File: config.mk
export PLATFORM = asap7
export DESIGN_NAME = reg_scoreboard_flat
export DESIGN_NICKNAME = d
export VERILOG_FILES = /design/src/rtl/reg_scoreboard_pkg.sv /design/src/rtl/reg_scoreboard_if.sv /design/src/rtl/reg_scoreboard_sb_counter.sv /design/src/rtl/reg_scoreboard.sv /design/src/flat_wrapper.sv
export SDC_FILE = /design/constraint.sdc
export NUM_CORES = 1
export LEC_CHECK = 0
export ABC_AREA = 1
export BUFFER_PORTS_ARGS = -buffer_cell BUFx4_ASAP7_75t_R
export CAP_MARGIN = 0
export CELL_PAD_IN_SITES_DETAIL_PLACEMENT = 1
export CELL_PAD_IN_SITES_GLOBAL_PLACEMENT = 2
export CORE_ASPECT_RATIO = 2
export CORE_MARGIN = 1
export CORE_UTILIZATION = 35
export CORNER = TC
export DETAILED_ROUTE_END_ITERATION = 12
export GPL_ROUTABILITY_DRIVEN = 0
export PLACE_DENSITY_LB_ADDON = 0.1
export SYNTH_ARGS = -nofsm -noshare
export SYNTH_HDL_FRONTEND = slang
export SYNTH_SLANG_ARGS = --single-unit
File: constraint.sdc
# times in ps, capacitances in fF
create_clock -name clk -period 360 [get_ports clk]
set_input_delay 18 -clock clk [delete_from_list [all_inputs] [get_ports clk]]
set_output_delay 18 -clock clk [all_outputs]
set_load 3 [all_outputs]
File: src/rtl/reg_scoreboard_pkg.sv
// ----------------------------------------------------------------------------
// reg_scoreboard_pkg
// Shared definitions for the register scoreboard slice: the architectural
// register count, the fixed codes of the implicit IMUL/MUL/DIV destination
// pair (RDX:RAX), and the register code type used on every register port.
// ----------------------------------------------------------------------------
package reg_scoreboard_pkg;

    localparam int NUM_REGS = 16;   // architectural GPR count, codes 0..15
    localparam int REG_RAX  = 0;    // low half of the implicit RDX:RAX pair
    localparam int REG_RDX  = 2;    // high half of the implicit RDX:RAX pair

    typedef logic [3:0] reg_code_t;

endpackage : reg_scoreboard_pkg

File: src/rtl/reg_scoreboard_if.sv
// ----------------------------------------------------------------------------
// reg_scoreboard_if
// Groups the Read-stage issue handshake, the writeback retire bus and the
// flush request seen by the scoreboard.
//   master : Read/writeback side; drives issue, writeback and flush, and
//            observes canReadOut / issueFireOut.
//   slave  : scoreboard side; the reverse directions.
// ----------------------------------------------------------------------------
interface reg_scoreboard_if;
    import reg_scoreboard_pkg::*;

    // Issue request from the Read stage
    logic      issueValidIn;
    logic      stallIn;
    reg_code_t sourceReg1In;
    logic      sourceReg1ValidIn;
    reg_code_t sourceReg2In;
    logic      sourceReg2ValidIn;
    reg_code_t destRegIn;
    logic      destRegValidIn;
    logic      destIsSrcIn;
    logic      destRegisterSpecialValidIn;

    // Writeback retire bus
    logic      wbValidIn;
    reg_code_t wbRegIn;
    logic      wbSpecialValidIn;

    // Pipeline flush
    logic      flushIn;

    // Issue handshake results
    logic      canReadOut;
    logic      issueFireOut;

    modport master (
        output issueValidIn, stallIn,
        output sourceReg1In, sourceReg1ValidIn, sourceReg2In, sourceReg2ValidIn,
        output destRegIn, destRegValidIn, destIsSrcIn, destRegisterSpecialValidIn,
        output wbValidIn, wbRegIn, wbSpecialValidIn,
        output flushIn,
        input  canReadOut, issueFireOut
    );

    modport slave (
        input  issueValidIn, stallIn,
        input  sourceReg1In, sourceReg1ValidIn, sourceReg2In, sourceReg2ValidIn,
        input  destRegIn, destRegValidIn, destIsSrcIn, destRegisterSpecialValidIn,
        input  wbValidIn, wbRegIn, wbSpecialValidIn,
        input  flushIn,
        output canReadOut, issueFireOut
    );

endinterface : reg_scoreboard_if

File: src/rtl/reg_scoreboard_sb_counter.sv
// ----------------------------------------------------------------------------
// sb_counter
// Per-register in-flight write counter. Saturates at both ends: an increment
// at all-ones holds, a decrement at zero holds and raises underflowOut for
// that cycle. A simultaneous increment and decrement cancel out. clearIn
// overrides both.
// Ports:
//   clk, reset    : clock, asynchronous active-high reset
//   incIn, decIn  : count one issued write / one retired write
//   clearIn       : synchronous clear (pipeline flush)
//   zeroOut       : counter is zero
//   fullOut       : counter is at its maximum value
//   underflowOut  : combinational pulse, decrement requested at zero
// ----------------------------------------------------------------------------
module sb_counter #(
    parameter int CNT_W = 2
) (
    input  logic clk,
    input  logic reset,
    input  logic incIn,
    input  logic decIn,
    input  logic clearIn,
    output logic zeroOut,
    output logic fullOut,
    output logic underflowOut
);

    logic [CNT_W-1:0] count;

    assign zeroOut  = (count == '0);
    assign fullOut  = (count == '1);
    // A flushed writeback is discarded, so it cannot underflow.
    assign underflowOut = decIn && !incIn && zeroOut && !clearIn;

    // NOTE: sequential state uses non-blocking assignments only; the
    // implicit "else hold" is safe here because this is a clocked block.
    always_ff @(posedge clk or posedge reset) begin
        if (reset) begin
            count <= '0;
        end else if (clearIn) begin
            count <= '0;
        end else if (incIn && !decIn && !fullOut) begin
            count <= count + 1'b1;
        end else if (decIn && !incIn && !zeroOut) begin
            count <= count - 1'b1;
        end
    end

endmodule : sb_counter

File: src/rtl/reg_scoreboard.sv
// ----------------------------------------------------------------------------
// reg_scoreboard
// Tracks in-flight writes per architectural register and blocks issue of an
// instruction that reads a register with a pending write (RAW) or whose
// destination counter is already saturated.
// Ports:
//   clk, reset      : clock, asynchronous active-high reset
//   sbIf (slave)    : issue request, writeback retire, flush; canReadOut and
//                     issueFireOut back to the Read stage
//   busyOut         : bit i set while register i has a pending write
//   underflowErrOut : sticky, a writeback hit a register with no pending write
//   hazardCyclesOut : free-running count of cycles an issue was held by hazard
// ----------------------------------------------------------------------------
module reg_scoreboard
    import reg_scoreboard_pkg::reg_code_t;
    import reg_scoreboard_pkg::REG_RAX;
    import reg_scoreboard_pkg::REG_RDX;
#(
    parameter int CNT_W    = 2,
    parameter int NUM_REGS = reg_scoreboard_pkg::NUM_REGS
) (
    input  logic                clk,
    input  logic                reset,
    reg_scoreboard_if.slave     sbIf,
    output logic [NUM_REGS-1:0] busyOut,
    output logic                underflowErrOut,
    output logic [31:0]         hazardCyclesOut
);

    logic [NUM_REGS-1:0] targeted;     // registers this instruction writes
    logic [NUM_REGS-1:0] readUse;      // registers this instruction reads
    logic [NUM_REGS-1:0] retire;       // registers retired by writeback
    logic [NUM_REGS-1:0] zeroVec;
    logic [NUM_REGS-1:0] fullVec;
    logic [NUM_REGS-1:0] underflowVec;
    logic                hazard;
    logic                issueFire;

    for (genvar i = 0; i < NUM_REGS; i++) begin : gReg
        localparam reg_code_t CODE       = reg_code_t'(i);
        localparam bit        IS_SPECIAL = (i == REG_RAX) || (i == REG_RDX);

        // Expressed as one-hot vectors so RAX/RDX named both explicitly and
        // implicitly still count once.
        assign targeted[i] = (sbIf.destRegValidIn && (sbIf.destRegIn == CODE))
                          || (sbIf.destRegisterSpecialValidIn && IS_SPECIAL);

        assign readUse[i]  = (sbIf.sourceReg1ValidIn && (sbIf.sourceReg1In == CODE))
                          || (sbIf.sourceReg2ValidIn && (sbIf.sourceReg2In == CODE))
                          || (sbIf.destIsSrcIn       && (sbIf.destRegIn    == CODE));

        assign retire[i]   = (sbIf.wbValidIn && (sbIf.wbRegIn == CODE))
                          || (sbIf.wbSpecialValidIn && IS_SPECIAL);

        sb_counter #(
            .CNT_W (CNT_W)
        ) uCounter (
            .clk          (clk),
            .reset        (reset),
            .incIn        (issueFire && targeted[i]),
            .decIn        (retire[i]),
            .clearIn      (sbIf.flushIn),
            .zeroOut      (zeroVec[i]),
            .fullOut      (fullVec[i]),
            .underflowOut (underflowVec[i])
        );
    end

    assign busyOut = ~zeroVec;

    // Hazard uses registered counter state only, so a writeback in this
    // cycle frees a register starting next cycle (no bypass).
    assign hazard = |(readUse & busyOut) || |(targeted & fullVec);

    // NOTE: purely combinational outputs are continuous assigns, so no path
    // can leave a value unassigned and infer a latch.
    assign sbIf.canReadOut   = sbIf.issueValidIn && !hazard && !sbIf.flushIn;
    assign issueFire         = sbIf.canReadOut && !sbIf.stallIn;
    assign sbIf.issueFireOut = issueFire;

    always_ff @(posedge clk or posedge reset) begin
        if (reset) begin
            underflowErrOut <= 1'b0;
            hazardCyclesOut <= '0;
        end else begin
            if (|underflowVec) begin
                underflowErrOut <= 1'b1;
            end
            if (sbIf.issueValidIn && hazard && !sbIf.flushIn) begin
                hazardCyclesOut <= hazardCyclesOut + 32'd1;
            end
        end
    end

endmodule : reg_scoreboard

File: src/flat_wrapper.sv
// flat-port wrapper written by rule: the top's interface ports become plain ports
module reg_scoreboard_flat import reg_scoreboard_pkg::reg_code_t; import reg_scoreboard_pkg::REG_RAX; import reg_scoreboard_pkg::REG_RDX;
#(
    parameter int CNT_W    = 2,
    parameter int NUM_REGS = reg_scoreboard_pkg::NUM_REGS
)
  (clk, reset, busyOut, underflowErrOut, hazardCyclesOut, sbIf_issueValidIn, sbIf_stallIn, sbIf_sourceReg1In, sbIf_sourceReg1ValidIn, sbIf_sourceReg2In, sbIf_sourceReg2ValidIn, sbIf_destRegIn, sbIf_destRegValidIn, sbIf_destIsSrcIn, sbIf_destRegisterSpecialValidIn, sbIf_wbValidIn, sbIf_wbRegIn, sbIf_wbSpecialValidIn, sbIf_flushIn, sbIf_canReadOut, sbIf_issueFireOut);
  reg_scoreboard_if sbIf_i ();
  input  logic clk;
  input  logic reset;
  output logic [NUM_REGS-1:0] busyOut;
  output logic underflowErrOut;
  output logic [31:0] hazardCyclesOut;
  input wire logic [$bits(sbIf_i.issueValidIn)-1:0] sbIf_issueValidIn;
  input wire logic [$bits(sbIf_i.stallIn)-1:0] sbIf_stallIn;
  input wire logic [$bits(sbIf_i.sourceReg1In)-1:0] sbIf_sourceReg1In;
  input wire logic [$bits(sbIf_i.sourceReg1ValidIn)-1:0] sbIf_sourceReg1ValidIn;
  input wire logic [$bits(sbIf_i.sourceReg2In)-1:0] sbIf_sourceReg2In;
  input wire logic [$bits(sbIf_i.sourceReg2ValidIn)-1:0] sbIf_sourceReg2ValidIn;
  input wire logic [$bits(sbIf_i.destRegIn)-1:0] sbIf_destRegIn;
  input wire logic [$bits(sbIf_i.destRegValidIn)-1:0] sbIf_destRegValidIn;
  input wire logic [$bits(sbIf_i.destIsSrcIn)-1:0] sbIf_destIsSrcIn;
  input wire logic [$bits(sbIf_i.destRegisterSpecialValidIn)-1:0] sbIf_destRegisterSpecialValidIn;
  input wire logic [$bits(sbIf_i.wbValidIn)-1:0] sbIf_wbValidIn;
  input wire logic [$bits(sbIf_i.wbRegIn)-1:0] sbIf_wbRegIn;
  input wire logic [$bits(sbIf_i.wbSpecialValidIn)-1:0] sbIf_wbSpecialValidIn;
  input wire logic [$bits(sbIf_i.flushIn)-1:0] sbIf_flushIn;
  output wire logic [$bits(sbIf_i.canReadOut)-1:0] sbIf_canReadOut;
  output wire logic [$bits(sbIf_i.issueFireOut)-1:0] sbIf_issueFireOut;
  assign sbIf_i.issueValidIn = sbIf_issueValidIn;
  assign sbIf_i.stallIn = sbIf_stallIn;
  assign sbIf_i.sourceReg1In = sbIf_sourceReg1In;
  assign sbIf_i.sourceReg1ValidIn = sbIf_sourceReg1ValidIn;
  assign sbIf_i.sourceReg2In = sbIf_sourceReg2In;
  assign sbIf_i.sourceReg2ValidIn = sbIf_sourceReg2ValidIn;
  assign sbIf_i.destRegIn = sbIf_destRegIn;
  assign sbIf_i.destRegValidIn = sbIf_destRegValidIn;
  assign sbIf_i.destIsSrcIn = sbIf_destIsSrcIn;
  assign sbIf_i.destRegisterSpecialValidIn = sbIf_destRegisterSpecialValidIn;
  assign sbIf_i.wbValidIn = sbIf_wbValidIn;
  assign sbIf_i.wbRegIn = sbIf_wbRegIn;
  assign sbIf_i.wbSpecialValidIn = sbIf_wbSpecialValidIn;
  assign sbIf_i.flushIn = sbIf_flushIn;
  assign sbIf_canReadOut = sbIf_i.canReadOut;
  assign sbIf_issueFireOut = sbIf_i.issueFireOut;
  reg_scoreboard #(.CNT_W(CNT_W), .NUM_REGS(NUM_REGS)) u_core (.clk(clk), .reset(reset), .sbIf(sbIf_i), .busyOut(busyOut), .underflowErrOut(underflowErrOut), .hazardCyclesOut(hazardCyclesOut));
endmodule
# --- Word-level counts from Yosys, hierarchy flattened ---
# Index checks and enable logic that the tools add are counted.
# W data, S select, Z words.
word_totals:
  ff_bits: 65
  input_bits: 28
  elab_cells: 518
op_classes:
  reduce_logical: 340
  muxes: 48
  n_addsub: 33
  n_eq_ne: 76
  bitwise: 3
op_table:
  columns: ["operator", "count"]
  rows:
  - ["$logic_and A1 B1 Y1", 197]
  - ["$eq A4 B4 Y1 const B", 32]
  - ["$mux W2", 48]
  - ["$logic_not A1 Y1", 67]
  - ["$eq A4 B3 Y1 const B", 16]
  - ["$reduce_bool A3 Y1", 16]
  - ["$reduce_or A16 Y1", 3]
  - ["$logic_or A1 B1 Y1", 37]
  - ["$add A2 B1 Y2 const B", 16]
  - ["$add A32 B1 Y32 const B", 1]
  - ["$and A16 B16 Y16", 2]
  - ["$eq A2 B2 Y1 const B", 16]
  - ["$eq A4 B2 Y1 const B", 8]
  - ["$logic_not A2 Y1", 16]
  - ["$sub A2 B1 Y2 const B", 16]
  - ["$eq A4 B1 Y1 const B", 4]
  - ["$logic_not A4 Y1", 4]
  - ["$not A16 Y16", 1]

# --- Longest topological paths before layout ---
# Gate-level depths: netlist of the first run.
depth:
  ltp_word: 18
  mapped_depth: 20
  mapped_depth_nobuf: 19

# --- Cells and area by module ---
# Synthesis of the first run repeated with hierarchy kept, for this count alone.
hier_totals:
  hier_cells: 993
  hier_area_um2: 118.608
by_module_without_submodules:
  columns: ["module", "area_each_um2", "cells_each", "n_inst"]
  rows:
  - ["reg_scoreboard", 67.520, 561, 1]
  - ["sb_counter", 3.193, 27, 16]

# --- Worst setup path after synthesis of the first run ---
# OpenSTA, ideal clock, no wires.
synth_timing:
  path_kind: "register to register"
  start: "register u_core.gReg[8].uCounter.count[1]"
  end: "register u_core.hazardCyclesOut[4]"
  n_path_buf: 2
  setup_time_ps: 18.7
  path_slack_ps: -48.1
  stages_incl_launch_ff: 17
  t_arrival_ps: 389.4
  required_ps: 341.3
  period_less_slack_ps: 408.1
  path_cell_list: "DFFASRHQNx1 AND2x2 INVx1 OAI21x1 NAND2x1 NOR2x1 NAND2x1 NOR2x2 AO21x1 BUFx3 INVx2 BUFx3 NAND2x1 NOR2x1 AND2x2 AO21x1 AND2x2"
synth_via:
  elab_chain_len: 7
  word_cells_on_any_way: 10
  cone_classes: "1 x eq/ne; 3 x bitwise; 6 x reduce/logical"
synth_rtl:
  columns: ["item", "line", "source"]
  rows:
  - ["start: declaration", "reg_scoreboard_sb_counter.sv:28", "logic [CNT_W-1:0] count;"]
  - ["start signal: assignment", "reg_scoreboard_sb_counter.sv:43", "count <= count + 1'b1;"]
  - ["start signal: assignment", "reg_scoreboard_sb_counter.sv:45", "count <= count - 1'b1;"]
  - ["$logic_not A2 Y1", "reg_scoreboard_sb_counter.sv:30", "assign zeroOut = (count == '0);"]
  - ["$not A16 Y16", "reg_scoreboard.sv:69", "assign busyOut = ~zeroVec;"]
  - ["net busyOut[8]", "flat_wrapper.sv:11", "output logic [NUM_REGS-1:0] busyOut;"]
  - ["$and A16 B16 Y16", "reg_scoreboard.sv:73", "assign hazard = |(readUse & busyOut) || |(targeted & fullVec);"]
  - ["$reduce_or A16 Y1", "reg_scoreboard.sv:73", null]
  - ["$logic_or A1 B1 Y1", "reg_scoreboard.sv:73", null]
  - ["$logic_and A1 B1 Y1 (2 in series)", "reg_scoreboard.sv:89", "if (sbIf.issueValidIn && hazard && !sbIf.flushIn) begin"]
  - ["end signal: assignment", "reg_scoreboard.sv:90", "hazardCyclesOut <= hazardCyclesOut + 32'd1;"]
  - ["end: declaration", "reg_scoreboard.sv:27", "output logic [31:0] hazardCyclesOut"]
# The timed path passes the listed nets, and every way through them passes these cells.
# A chain may end at the register's enable or synchronous reset.

# --- Worst setup path after layout of the first run ---
layout_timing:
  start: "register u_core.gReg[15].uCounter.count[0]"
  end: "register u_core.underflowErrOut"
layout_via:
  elab_chain_len: 15
  word_cells_on_any_way: 93
  cone_classes: "1 x eq/ne; 3 x bitwise; 89 x reduce/logical"
layout_rtl:
  columns: ["item", "line", "source"]
  rows:
  - ["start: declaration", "reg_scoreboard_sb_counter.sv:28", null]
  - ["start signal: assignment", "reg_scoreboard_sb_counter.sv:43", null]
  - ["start signal: assignment", "reg_scoreboard_sb_counter.sv:45", null]
  - ["$logic_not A2 Y1", "reg_scoreboard_sb_counter.sv:30", null]
  - ["$not A16 Y16", "reg_scoreboard.sv:69", null]
  - ["$and A16 B16 Y16", "reg_scoreboard.sv:73", null]
  - ["$reduce_or A16 Y1", "reg_scoreboard.sv:73", null]
  - ["$logic_or A1 B1 Y1", "reg_scoreboard.sv:73", null]
  - ["$logic_not A1 Y1", "reg_scoreboard.sv:77", "assign sbIf.canReadOut = sbIf.issueValidIn && !hazard && !sbIf.flushIn;"]
  - ["$logic_and A1 B1 Y1 (2 in series)", "reg_scoreboard.sv:77", null]
  - ["$logic_and A1 B1 Y1", "reg_scoreboard.sv:78", "assign issueFire = sbIf.canReadOut && !sbIf.stallIn;"]
  - ["$logic_and A1 B1 Y1", "reg_scoreboard.sv:60", ".incIn (issueFire && targeted[i]),"]
  - ["$logic_not A1 Y1", "reg_scoreboard_sb_counter.sv:33", "assign underflowOut = decIn && !incIn && zeroOut && !clearIn;"]
  - ["$logic_and A1 B1 Y1 (3 in series)", "reg_scoreboard_sb_counter.sv:33", null]
  - ["$reduce_or A16 Y1 (*)", "reg_scoreboard.sv:86", "if (|underflowVec) begin"]
  - ["end signal: assignment", "reg_scoreboard.sv:83", "underflowErrOut <= 1'b0;"]
  - ["end signal: assignment", "reg_scoreboard.sv:87", "underflowErrOut <= 1'b1;"]
  - ["end: declaration", "reg_scoreboard.sv:26", "output logic underflowErrOut,"]
# Every way passes the cells marked *; elsewhere a longest branch is shown, timed or not.

==> impl_results.md, run 1 <==
* Least-Margin Pin Slew at between 150 and 200 ps
* # port buffers at 78
* Fin crit period at 403 ps
* ANT nets after route at 0
* # fillers at 1787
* Max FO, Critical Path at 7
* First-pass GRT wire length at 3750 um
* CTS sink cnt at 65
* R2r setup slk at -43 ps
* NumNets Final at around 1000
* CTS buffer count at 9
* RSZ-0062 raised after global routing: true
* Beginning of the critical path: u_core.gReg[15].uCounter.count[0]
* Post-route cell area at 119 um2
* Max Transition Viols Final at 0
* Die footprint at 321 um2
* FF-to-FF End: u_core.underflowErrOut
* Psw at slightly below 0.3 mW
* M4 WL at just over 80 um
* Post-route clock period utilization at 112%
* GRT Overall Usage at 9.37%
* Switching Fraction at a little under two fifths
* Syn-to-layout area delta at 36.2%
* Diode count at 0
* Layout Skew at 3.72 ps
* Vias in the first global route at 7156
* Worst Slack Setup Final at -43.2 ps
* Mapped Area at between 80 and 90 um2
* Cell-internal power at 0.491 mW
* Post-DP HPWL at between 2000 and 2500 um
* Placeable Area at between 200 and 250 um2
* Share of post-route cells with drive strength above 1 at around two fifths
* Peak supply drop at 5110 uV
* Outcome: complete, but fails checks
* Multi-input gate area at 57.0 um2
* Max Buffers Root-to-Sink at 2
* Ys async rst share at 100%
* Netlist cell types at 39
* CP Class: register to register
* Hold Fails Final Rpt at 0
* Initial core utilization at 35.5%
* Syn Area/Cell at about 0.12 um2
* Pwr dens at 6560 nW/um2
* Final wirelength at about 2400 um
* H-Tree Depth at 3
* Chip width at 13.2 um
* Max Cap Viol at 0
* Grt total ovfl at 0
* Clk slew on worst S/H paths at 16 ps
* Placed cell area at 114 um2
* Std cell rows at just over 80
* HP Class: input pin to async pin
* DRT Pass-1 Iters at 3
* Static Leak at 106 nW
* Final Core Density at 48.4%
* Sequential cell area fraction in the yosys report at 28.2%
* Drt wl/cell at 2.04 um
* Synthesized instance count at between 700 and 800
* Slew Limit Headroom at 45.1%
* Worst Setup Start Kind: register
* Final setup fails at 50
* Routed vias/inst at about 5.8
* FF/Latch Area at roughly 25 um2
* Sequential Power Share at 27.9%
* Largest net degree at the start of global routing at 40
* Dpl cells at roughly 1100
* Failing checks: negative setup slack
* Clk pwr share at about a quarter
* Req. time, crit path at 391 ps
* Fmax at 2.48 GHz
* Cell depth of the worst flop-to-flop path at 17
* Via count at about 6800
* M2 WL at 764 um
* Reg2reg start: u_core.gReg[15].uCounter.count[0]
* Worst-Skew Late Latency at 55 ps
* Worst setup EP type: register
* Primary FF master, synth: DFFASRHQNx1
* Pwr Total at 0.782 mW
* Ys Warns at 1
* TritonCTS clock tree: built
* M3 WL at 1500 um
* Number of I/O pins at 79
* Starting DRT DRC Count at 42
* Part of the power in combinational logic at between 40% and 50%
* Synth Register Bits at 65
* Root buffer cell: BUFx8
* # DRC at 0
* Chip Height at 24.4 um
* Data arrival time of the worst path at approximately 430 ps
* Final Non-Filler Cells at 1170
-- what timing repair did --
item / CTS / global route
pin swaps: 28 / 13
setup buffers: 7 / 6
hold buffers: 1 / 0
gates resized for setup: 12 / 14
endpoints found under the setup margin: 54 / 59
endpoints found under the hold margin: 27 / 0
gates cloned: 1 / 0
-- cells in the mapped netlist, drive strengths merged, types with 10 or more instances --
cell type | count | area share [%]
BUF | 17 | 2.2
OR3 | 22 | 2.2
AOI211 | 11 | 2.2
NOR3 | 15 | 2.9
AND2 | 51 | 5.2
AO21 | 32 | 3.3
AND4 | 10 | 1.2
INV | 117 | 6.0
AOI21 | 40 | 5.3
XOR2 | 24 | 4.4
DFFASRHQN | 65 | 28
NOR2 | 87 | 9.5
OAI21 | 26 | 3.5
NAND2 | 117 | 12
AND3 | 38 | 4.2
NAND3 | 22 | 4.2
-- critical path, stage by stage (launching register included) --
cell	delay, ps
DFFASRHQNx1	72
AND2x4	30
INVx3	8
OAI21x1	15
NAND2x1	18
NOR2x1	13
NAND2x1	19
NOR2x2	17
NAND3x2	22
NOR2x2	23
BUFx6f	27
AOI21x1	20
NAND2x1	14
NAND2x1	15
NOR2x1	16
NAND2x1	17
NOR2x1	14
OAI21x1	12
-- stage by stage --
step | hold WS [ps] | worst slack, ps | TNS [ps]
2_1_floorplan | 53.7 | -25.0 | -473
3_3_place_gp | 56.0 | -57.9 | -2093
3_5_place_dp | 56.8 | -60.6 | -2352
4_1_cts | 13.1 | -44.9 | -1397
5_1_grt | 13.5 | -58.0 | -2169
6_report | 13.6 | -43.2 | -1362
-- power groups by stage --
stage	clock network [mW]	logic, mW	registers, mW
global placement	0	0.342	0.221
detailed placement	0	0.346	0.222
floorplan	0	0.216	0.224
global route	0.221	0.373	0.220
CTS	0.214	0.352	0.219
finish	0.208	0.356	0.219
-- cell type report --
| type | instances | area share (%) |
|---|---|---|
| clock buffer | 13 | 1.87 |
| clock inverter | 3 | 0.208 |
| inverter | 117 | 4.76 |
| multi-input combinational | 519 | 47.8 |
| sequential | 65 | 20.7 |
| tap | 164 | 4.01 |
| tie | 65 | 2.38 |
| timing repair buffer | 224 | 18.3 |
-- routing by layer --
metal	global-route usage [%]	up-vias	share of wire, %
M7	0	-	0
M6	0	0	0
M5	1.83	0	1.7
M4	1.87	28	3.4
M3	24.7	162	63
M2	16.0	3840	32
M1	-	2793	-
-- worst max-delay path by stage --
| stage | endpoint | depth (start not counted) |
|---|---|---|
| final | u_core.underflowErrOut | 17 |
| after global routing | u_core.gReg[3].uCounter.count[0] | 16 |
| after detailed placement | u_core.gReg[13].uCounter.count[0] | 18 |
| after global placement | u_core.underflowErrOut | 19 |
| after floorplan | u_core.underflowErrOut | 17 |
| after CTS | u_core.underflowErrOut | 17 |
-- cell families after synthesis --
| kind of cell | Yosys count | share of synthesized area, % |
|---|---|---|
| DFF | 65 | 28.2 |
| AOI/OAI and AO/OA | 125 | 16.7 |
| buffers and inverters | 134 | 8.23 |
| xor gates and xnor gates | 24 | 4.40 |
| and+or+nand+nor | 370 | 42.5 |
| other | 1 | 0.0500 |
-- layout by cell type (no fill, tap or decap), types with 9 or more instances in the layout --
| master | netlist | routed |
|---|---|---|
| INVx3 | 2 | 10 |
| NOR2x2 | 12 | 13 |
| AO21x2 | 9 | 9 |
| XOR2x2 | 24 | 24 |
| OAI21x1 | 26 | 26 |
| BUFx3 | 7 | 132 |
| NOR3x1 | 14 | 14 |
| INVx1 | 111 | 92 |
| BUFx6f | 3 | 12 |
| AOI211x1 | 11 | 11 |
| NAND2x1 | 109 | 105 |
| OR3x1 | 22 | 22 |
| BUFx8 | 0 | 10 |
| AND3x2 | 14 | 16 |
| AOI21x1 | 40 | 40 |
| NAND3x1 | 21 | 19 |
| AND3x1 | 23 | 19 |
| AND2x2 | 49 | 39 |
| DFFASRHQNx1 | 65 | 65 |
| TIEHIx1 | 1 | 65 |
| OA21x2 | 9 | 9 |
| AO21x1 | 23 | 23 |
| INVx2 | 4 | 14 |
| NAND2x2 | 8 | 12 |
| AND4x1 | 10 | 10 |
| AND2x4 | 2 | 12 |
| NOR2x1 | 75 | 74 |
| BUFx4 | 1 | 76 |
-- state kept, by name, summed over array words and instances, names as in the netlist --
register / cells
u_core.underflowErrOut: 1
u_core.hazardCyclesOut: 32
u_core.gReg.uCounter.count: 32
No activity file was read; power rests on OpenSTA's default activity.
==> run 2, diff against run 1 <==
- SETUP_SLACK_MARGIN: not set -> 20.0
==> impl_results.md, run 2 (synthesis results as in run 1) <==
* Req. time, crit path at 391 ps (about the same)
* Worst-Skew Late Latency at 58 ps (was 55 ps)
* Grt total ovfl at 0 (unchanged)
* Worst setup EP type: register (unchanged)
* Slew Limit Headroom at 43.2% (was 45.1%)
* Chip width at 13.2 um (unchanged)
* Number of I/O pins at 79 (unchanged)
* Placed cell area at 115 um2 (was 114 um2)
* H-Tree Depth at 3 (unchanged)
* Commonest non-fill, non-tap cells in the layout: 140 x BUFx3, 99 x NAND2x1, 91 x INVx1 (was 132 x BUFx3, 105 x NAND2x1, 92 x INVx1)
* HP Class: input pin to async pin (unchanged)
* Share of post-route cells with drive strength above 1 at 43.0% (was 40.8%)
* Most common cell after layout, fill and taps aside: BUFx3 (unchanged)
* Cell depth of the worst flop-to-flop path at 17 (unchanged)
* R2r setup slk at -53 ps (was -43 ps)
* Critical Path Max Stage Delay at 76 ps (was 72 ps)
* Die footprint at 321 um2 (unchanged)
* Static Leak at 112 nW (was 106 nW)
* Reg2reg start: u_core.gReg[13].uCounter.count[0] (was u_core.gReg[15].uCounter.count[0])
* GRT Overall Usage at 9.52% (was 9.37%)
* Data arrival time of the worst path at 445 ps (was 434 ps)
* Max FO, Critical Path at 7 (unchanged)
* Failing checks: negative setup slack (unchanged)
* Chip Height at 24.4 um (unchanged)
* TritonCTS clock tree: built (unchanged)
* Worst Setup Start Kind: register (unchanged)
* Root buffer cell: BUFx8 (unchanged)
* Placeable Area at 246 um2 (unchanged)
* Least-Margin Pin Slew at 182 ps (was 176 ps)
* Via count at 6977 (was 6823)
* Starting DRT DRC Count at 76 (was 42)
* RSZ-0062 raised after global routing: true (unchanged)
* Fmax at 2.42 GHz (was 2.48 GHz)
* Peak supply drop at 5710 uV (was 5110 uV)
* # port buffers at 78 (unchanged)
* CTS sink cnt at 65 (unchanged)
* Final wirelength at 2470 um (was 2390 um)
* # DRC at 0 (unchanged)
* Diode count at 0 (unchanged)
* Largest regs: u_core.gReg.uCounter.count (32), u_core.hazardCyclesOut (32), u_core.underflowErrOut (1) (unchanged)
* Std cell rows at 82 (unchanged)
* Fin crit period at 413 ps (was 403 ps)
* First-pass GRT wire length at 3780 um (was 3750 um)
* Max Transition Viols Final at 0 (unchanged)
* ANT nets after route at 0 (unchanged)
* Pwr dens at 6370 nW/um2 (was 6560 nW/um2)
* Post-route clock period utilization at 115% (was 112%)
* DRT Pass-1 Iters at 4 (was 3)
* Largest net degree at the start of global routing at 40 (unchanged)
* Max Buffers Root-to-Sink at 2 (unchanged)
* Worst Slack Setup Final at -53.5 ps (was -43.2 ps)
* Final setup fails at 45 (was 50)
* CP Class: register to register (unchanged)
* Hold Fails Final Rpt at 0 (unchanged)
* Syn-to-layout area delta at 39.8% (was 36.2%)
* Vias in the first global route at 7226 (was 7156)
* Layout Skew at 5.84 ps (was 3.72 ps)
* Post-route cell area at 122 um2 (was 119 um2)
* Final Hold Slack at 15.9 ps (was 13.6 ps)
* Slowest-stage cell, CP: DFFASRHQNx1 (unchanged)
* Worst path cell trace: AND2x4 -> INVx3 -> OAI21x1 -> NAND2x1 -> NOR2x1 -> NAND2x1 -> NOR2x2 -> NAND3x2 -> NOR2x2 -> BUFx6f -> AOI21x1 -> NAND2x1 -> NAND2x1 -> NOR2x1 -> NAND2x1 -> NOR2x1 -> OAI21x1 (unchanged)
* FF-to-FF End: u_core.underflowErrOut (unchanged)
* Clk slew on worst S/H paths at 21 ps (was 16 ps)
* Routed vias/inst at 5.86 (was 5.83)
* Critical Path Most Common Cell: NAND2x1 (unchanged)
* Outcome: complete, but fails checks (unchanged)
* Drt wl/cell at 2.07 um (was 2.04 um)
* Post-DP HPWL at 2110 um (was 2060 um)
* Initial core utilization at 35.5% (unchanged)
* Max Cap Viol at 0 (unchanged)
* NumNets Final at 1049 (was 1029)
* CTS buffer count at 9 (unchanged)
==> run 2: changes by cell type in the layout (fill, tap and decap cells not counted), moves of 2 or more <==
cell and change:
BUFx10 -2, AND3x2 -3, NOR2x2 +3, AND3x4 +3, NAND2x1 -6, BUFx2 +2, INVx5 +2, NOR2x1 -3
BUFx6f +10, NAND2x2 +6, BUFx3 +8
==> run 2: what timing repair did <==
| action | in CTS | in global routing |
|---|---|---|
| hold buffers | 1 | 0 |
| pin swaps | 27 | 46 |
| gates cloned | 1 | 0 |
| endpoints found under the hold margin | 3 | 0 |
| setup buffers | 16 | 17 |
| resized for setup | 17 | 33 |
| setup endpoints to repair | 66 | 67 |
==> run 2: worst max path at each step <==
stage                                 startpoint                      to  slack (ps)  cells after the start
6_report       u_core.gReg[13].uCounter.count[0]  u_core.underflowErrOut         -53                     17
5_1_grt        u_core.gReg[15].uCounter.count[1]  u_core.underflowErrOut         -69                     17
4_1_cts         u_core.gReg[9].uCounter.count[1]  u_core.underflowErrOut         -50                     17
3_5_place_dp                sbIf_sourceReg2In[0]  u_core.underflowErrOut         -72                     19
3_3_place_gp                sbIf_sourceReg2In[0]  u_core.underflowErrOut         -74                     19
2_1_floorplan   u_core.gReg[2].uCounter.count[0]  u_core.underflowErrOut         -25                     17
==> run 2: final cells by class <==
cell class,count,area (um2)
Tie cell,65,2.84
Clock inverter,4,0.350
Multi-Input combinational cell,519,57.9
Fill cell,1799,124
Clock buffer,12,1.79
Tap cell,164,4.78
Timing Repair Buffer,244,24.3
Sequential cell,65,24.6
Inverter,117,5.72
==> run 2: stage by stage <==
stage                     power, mW  std cells  utilization (%)  setup TNS (ps)  worst slack (ps)
final                         0.780       1190             49.7           -1459             -53.5
after CTS                     0.769       1173             48.5           -1638             -50.1
after detailed placement      0.574       1139             46.7           -2430             -72.0
after global routing          0.810       1190             49.7           -2168             -68.5
after global placement        0.569       1139             46.7           -2348             -73.9
after floorplan               0.442        783                -            -513             -25.0
==> run 2: metal layers <==
layer  GRT usage, %  share of wire (%)  vias up  wire length, um
M1                -                  -     2833                -
M2             15.4                 31     3938              766
M3             25.4                 63      177             1560
M4             2.20                3.8       29               94
M5             2.18                1.7        0               42
M6                0                  0        0                0
M7                0                  0        -                0
==> run 2: power breakdown <==
part	switching [mW]	total (mW)	internal (mW)
clock	0.0867	0.185	0.0983
combinational	0.192	0.376	0.185
sequential	0.0211	0.218	0.197
total	0.299	0.780	0.480
==> run 2: critical path, delay by kind of cell, from the launching register on <==
kind | cells | cell delay [ps]
AOI/OAI and AO/OA | 3 | 42
buffers and inverters | 2 | 36
DFF | 1 | 76
and+or+nand+nor | 12 | 225
==> run 3, diff against run 2 <==
- GPL_TIMING_DRIVEN: not set -> 0
- RECOVER_POWER: not set -> 50
==> impl_results.md, run 3 (synthesis results as in run 1) <==
* Outcome: complete, but fails checks (unchanged)
* Failing checks: negative setup slack (unchanged)
* Setup WS pre-CTS at -110 ps (was -72.0 ps)
* ANT nets after route at 0 (unchanged)
* Slew Limit Headroom at 55.0% (was 43.2%)
* Multi-input gate area at 58.2 um2 (was 57.9 um2)
* M3 WL at 1550 um (was 1560 um)
* Worst Slack Setup Final at -65.2 ps (was -53.5 ps)
* Chip width at 13.2 um (unchanged)
* NumNets Final at 977 (was 1049)
* Least-Margin Pin Slew at 144 ps (was 182 ps)
* Diode count at 0 (unchanged)
* Final setup fails at 56 (was 45)
* CP bufs+invs at 3 (was 2)
* Commonest non-fill, non-tap cells in the layout: 100 x NAND2x1, 93 x INVx1, 72 x BUFx4 (was 140 x BUFx3, 99 x NAND2x1, 91 x INVx1)
* # fillers at 1740 (was 1799)
* Fmax at 2.35 GHz (was 2.42 GHz)
* Grt total ovfl at 0 (unchanged)
* Top delay family on crit path: simple AND/OR/NAND/NOR gates (unchanged)
* H-Tree Depth at 3 (unchanged)
* M2 WL at 773 um (was 766 um)
* Worst setup EP type: register (unchanged)
* Placeable Area at 246 um2 (unchanged)
* Routed vias/inst at 6.06 (was 5.86)
* Pwr dens at 6510 nW/um2 (was 6370 nW/um2)
* Max Transition Viols Final at 0 (unchanged)
* Critical Path Most Common Cell: NAND2x1 (unchanged)
* First-pass GRT wire length at 3710 um (was 3780 um)
* Share of post-route cells with drive strength above 1 at 38.6% (was 43.0%)
* Post-route clock period utilization at 118% (was 115%)
* Initial core utilization at 35.5% (unchanged)
* CTS sink cnt at 65 (unchanged)
* CP Class: register to register (unchanged)
* Worst-Skew Late Latency at 56 ps (was 58 ps)
* Most common cell after layout, fill and taps aside: NAND2x1 (was BUFx3)
* Std cell rows at 82 (unchanged)
* Post-DP HPWL at 1950 um (was 2110 um)
* Syn-to-layout area delta at 33.3% (was 39.8%)
* Max Cap Viol at 0 (unchanged)
* Number of I/O pins at 79 (unchanged)
* Worst path cell trace: AND2x4 -> INVx4 -> OAI21x1 -> NAND2x1 -> NOR2x1 -> NAND2x1 -> NOR2x2 -> NAND3x2 -> NOR2x2 -> BUFx12f -> AOI21x1 -> AOI211x1 -> BUFx3 -> NAND2x1 -> OA21x2 (was AND2x4 -> INVx3 -> OAI21x1 -> NAND2x1 -> NOR2x1 -> NAND2x1 -> NOR2x2 -> NAND3x2 -> NOR2x2 -> BUFx6f -> AOI21x1 -> NAND2x1 -> NAND2x1 -> NOR2x1 -> NAND2x1 -> NOR2x1 -> OAI21x1)
* Req. time, crit path at 396 ps (was 391 ps)
* Critical Path Max Stage Delay at 72 ps (was 76 ps)
* FF/Latch Area at 24.6 um2 (unchanged)
* Final wirelength at 2440 um (was 2470 um)
* GRT Overall Usage at 9.47% (was 9.52%)
* Worst Setup Start Kind: register (unchanged)
* Fin crit period at 425 ps (was 413 ps)
* HP Class: input pin to register (was input pin to async pin)
* Hold Fails Final Rpt at 0 (unchanged)
* Die footprint at 321 um2 (unchanged)
* Drt wl/cell at 2.19 um (was 2.07 um)
* Vias in the first global route at 6848 (was 7226)
* # DRC at 0 (unchanged)
* Clk slew on worst S/H paths at 16 ps (was 21 ps)
* Largest regs: u_core.gReg.uCounter.count (32), u_core.hazardCyclesOut (32), u_core.underflowErrOut (1) (unchanged)
* Slowest-stage cell, CP: DFFASRHQNx1 (unchanged)
* Max FO, Critical Path at 10 (was 7)
* M4 WL at 84 um (was 94 um)
* DRT Pass-1 Iters at 3 (was 4)
* Root buffer cell: BUFx8 (unchanged)
* Largest net degree at the start of global routing at 31 (was 40)
* Final Core Density at 47.4% (was 49.7%)
* RSZ-0062 raised after global routing: true (unchanged)
* Max Buffers Root-to-Sink at 2 (unchanged)
* Peak supply drop at 5500 uV (was 5710 uV)
* Layout Skew at 4.92 ps (was 5.84 ps)
* TritonCTS clock tree: built (unchanged)
* CTS buffer count at 9 (unchanged)
* Via count at 6764 (was 6977)
* Static Leak at 103 nW (was 112 nW)
* # port buffers at 72 (was 78)
* Data arrival time of the worst path at 461 ps (was 445 ps)
* Chip Height at 24.4 um (unchanged)
* Starting DRT DRC Count at 49 (was 76)
run 3: worst paths after layout:
path | from | to | slack [ps] | cells after the start
hold / removal | sbIf_flushIn | u_core.gReg[0].uCounter.count[0] | 13 | 4
hold reg to reg | u_core.underflowErrOut | u_core.underflowErrOut | 56 | 1
setup reg to reg | u_core.gReg[15].uCounter.count[1] | u_core.gReg[14].uCounter.count[1] | -65 | 15
max in group asynchronous | reset | u_core.gReg[5].uCounter.count[1] | 210 | 5
min in group asynchronous | reset | u_core.gReg[1].uCounter.count[0] | 29 | 4
setup / recovery | u_core.gReg[15].uCounter.count[1] | u_core.gReg[14].uCounter.count[1] | -65 | 15
run 3: where the power goes:
group | leakage [nW] | internal, mW | switching, mW
Clock | 2.98 | 0.113 | 0.0821
Combinational | 88.8 | 0.158 | 0.185
Sequential | 11.0 | 0.198 | 0.0224
Total | 103 | 0.469 | 0.290
run 3: layer usage:
metal | track usage [%] | share of wire, %
M6 | 0 | 0
M3 | 25.3 | 63
M4 | 1.65 | 3.4
M2 | 16.1 | 32
M5 | 1.83 | 1.4
M7 | 0 | 0
run 3: cell type report:
type | instances | share of cell area, %
Tap cell | 164 | 4.10
Inverter | 117 | 4.94
Multi-Input combinational cell | 519 | 49.9
Sequential cell | 65 | 21.1
Tie cell | 65 | 2.44
Clock buffer | 13 | 1.80
Clock inverter | 2 | 0.125
Buffer | 17 | 1.89
Timing Repair Buffer | 155 | 13.7
run 3: stage by stage:
stage | hold WS [ps] | TNS (ps) | total power, mW | area (um2) | cells
floorplan | 53.7 | -513 | 0.442 | 92.5 | 783
global placement | 56.1 | -3369 | 0.517 | 105 | 1019
detailed placement | 43.4 | -3458 | 0.524 | 105 | 1021
CTS | 10.6 | -1798 | 0.756 | 115 | 1100
global route | 14.0 | -2587 | 0.787 | 117 | 1117
finish | 13.2 | -1910 | 0.759 | 117 | 1117
run 3: what timing repair did:
action                                  CTS  global route
cloned                                    2             0
pin swaps                                45            23
endpoints found under the hold margin    10             0
hold buffers                              2             0
endpoints found under the setup margin   65            66
resized for setup                        46             8
setup buffers                            60            18
run 3: worst reg2reg max path: cells and delay by family, from the launching register on:
family,cells,stage delay [ps]
AO/OA/AOI/OAI,4,100
AND/OR/NAND/NOR,8,163
buffers and inverters,3,71
flip-flops,1,72
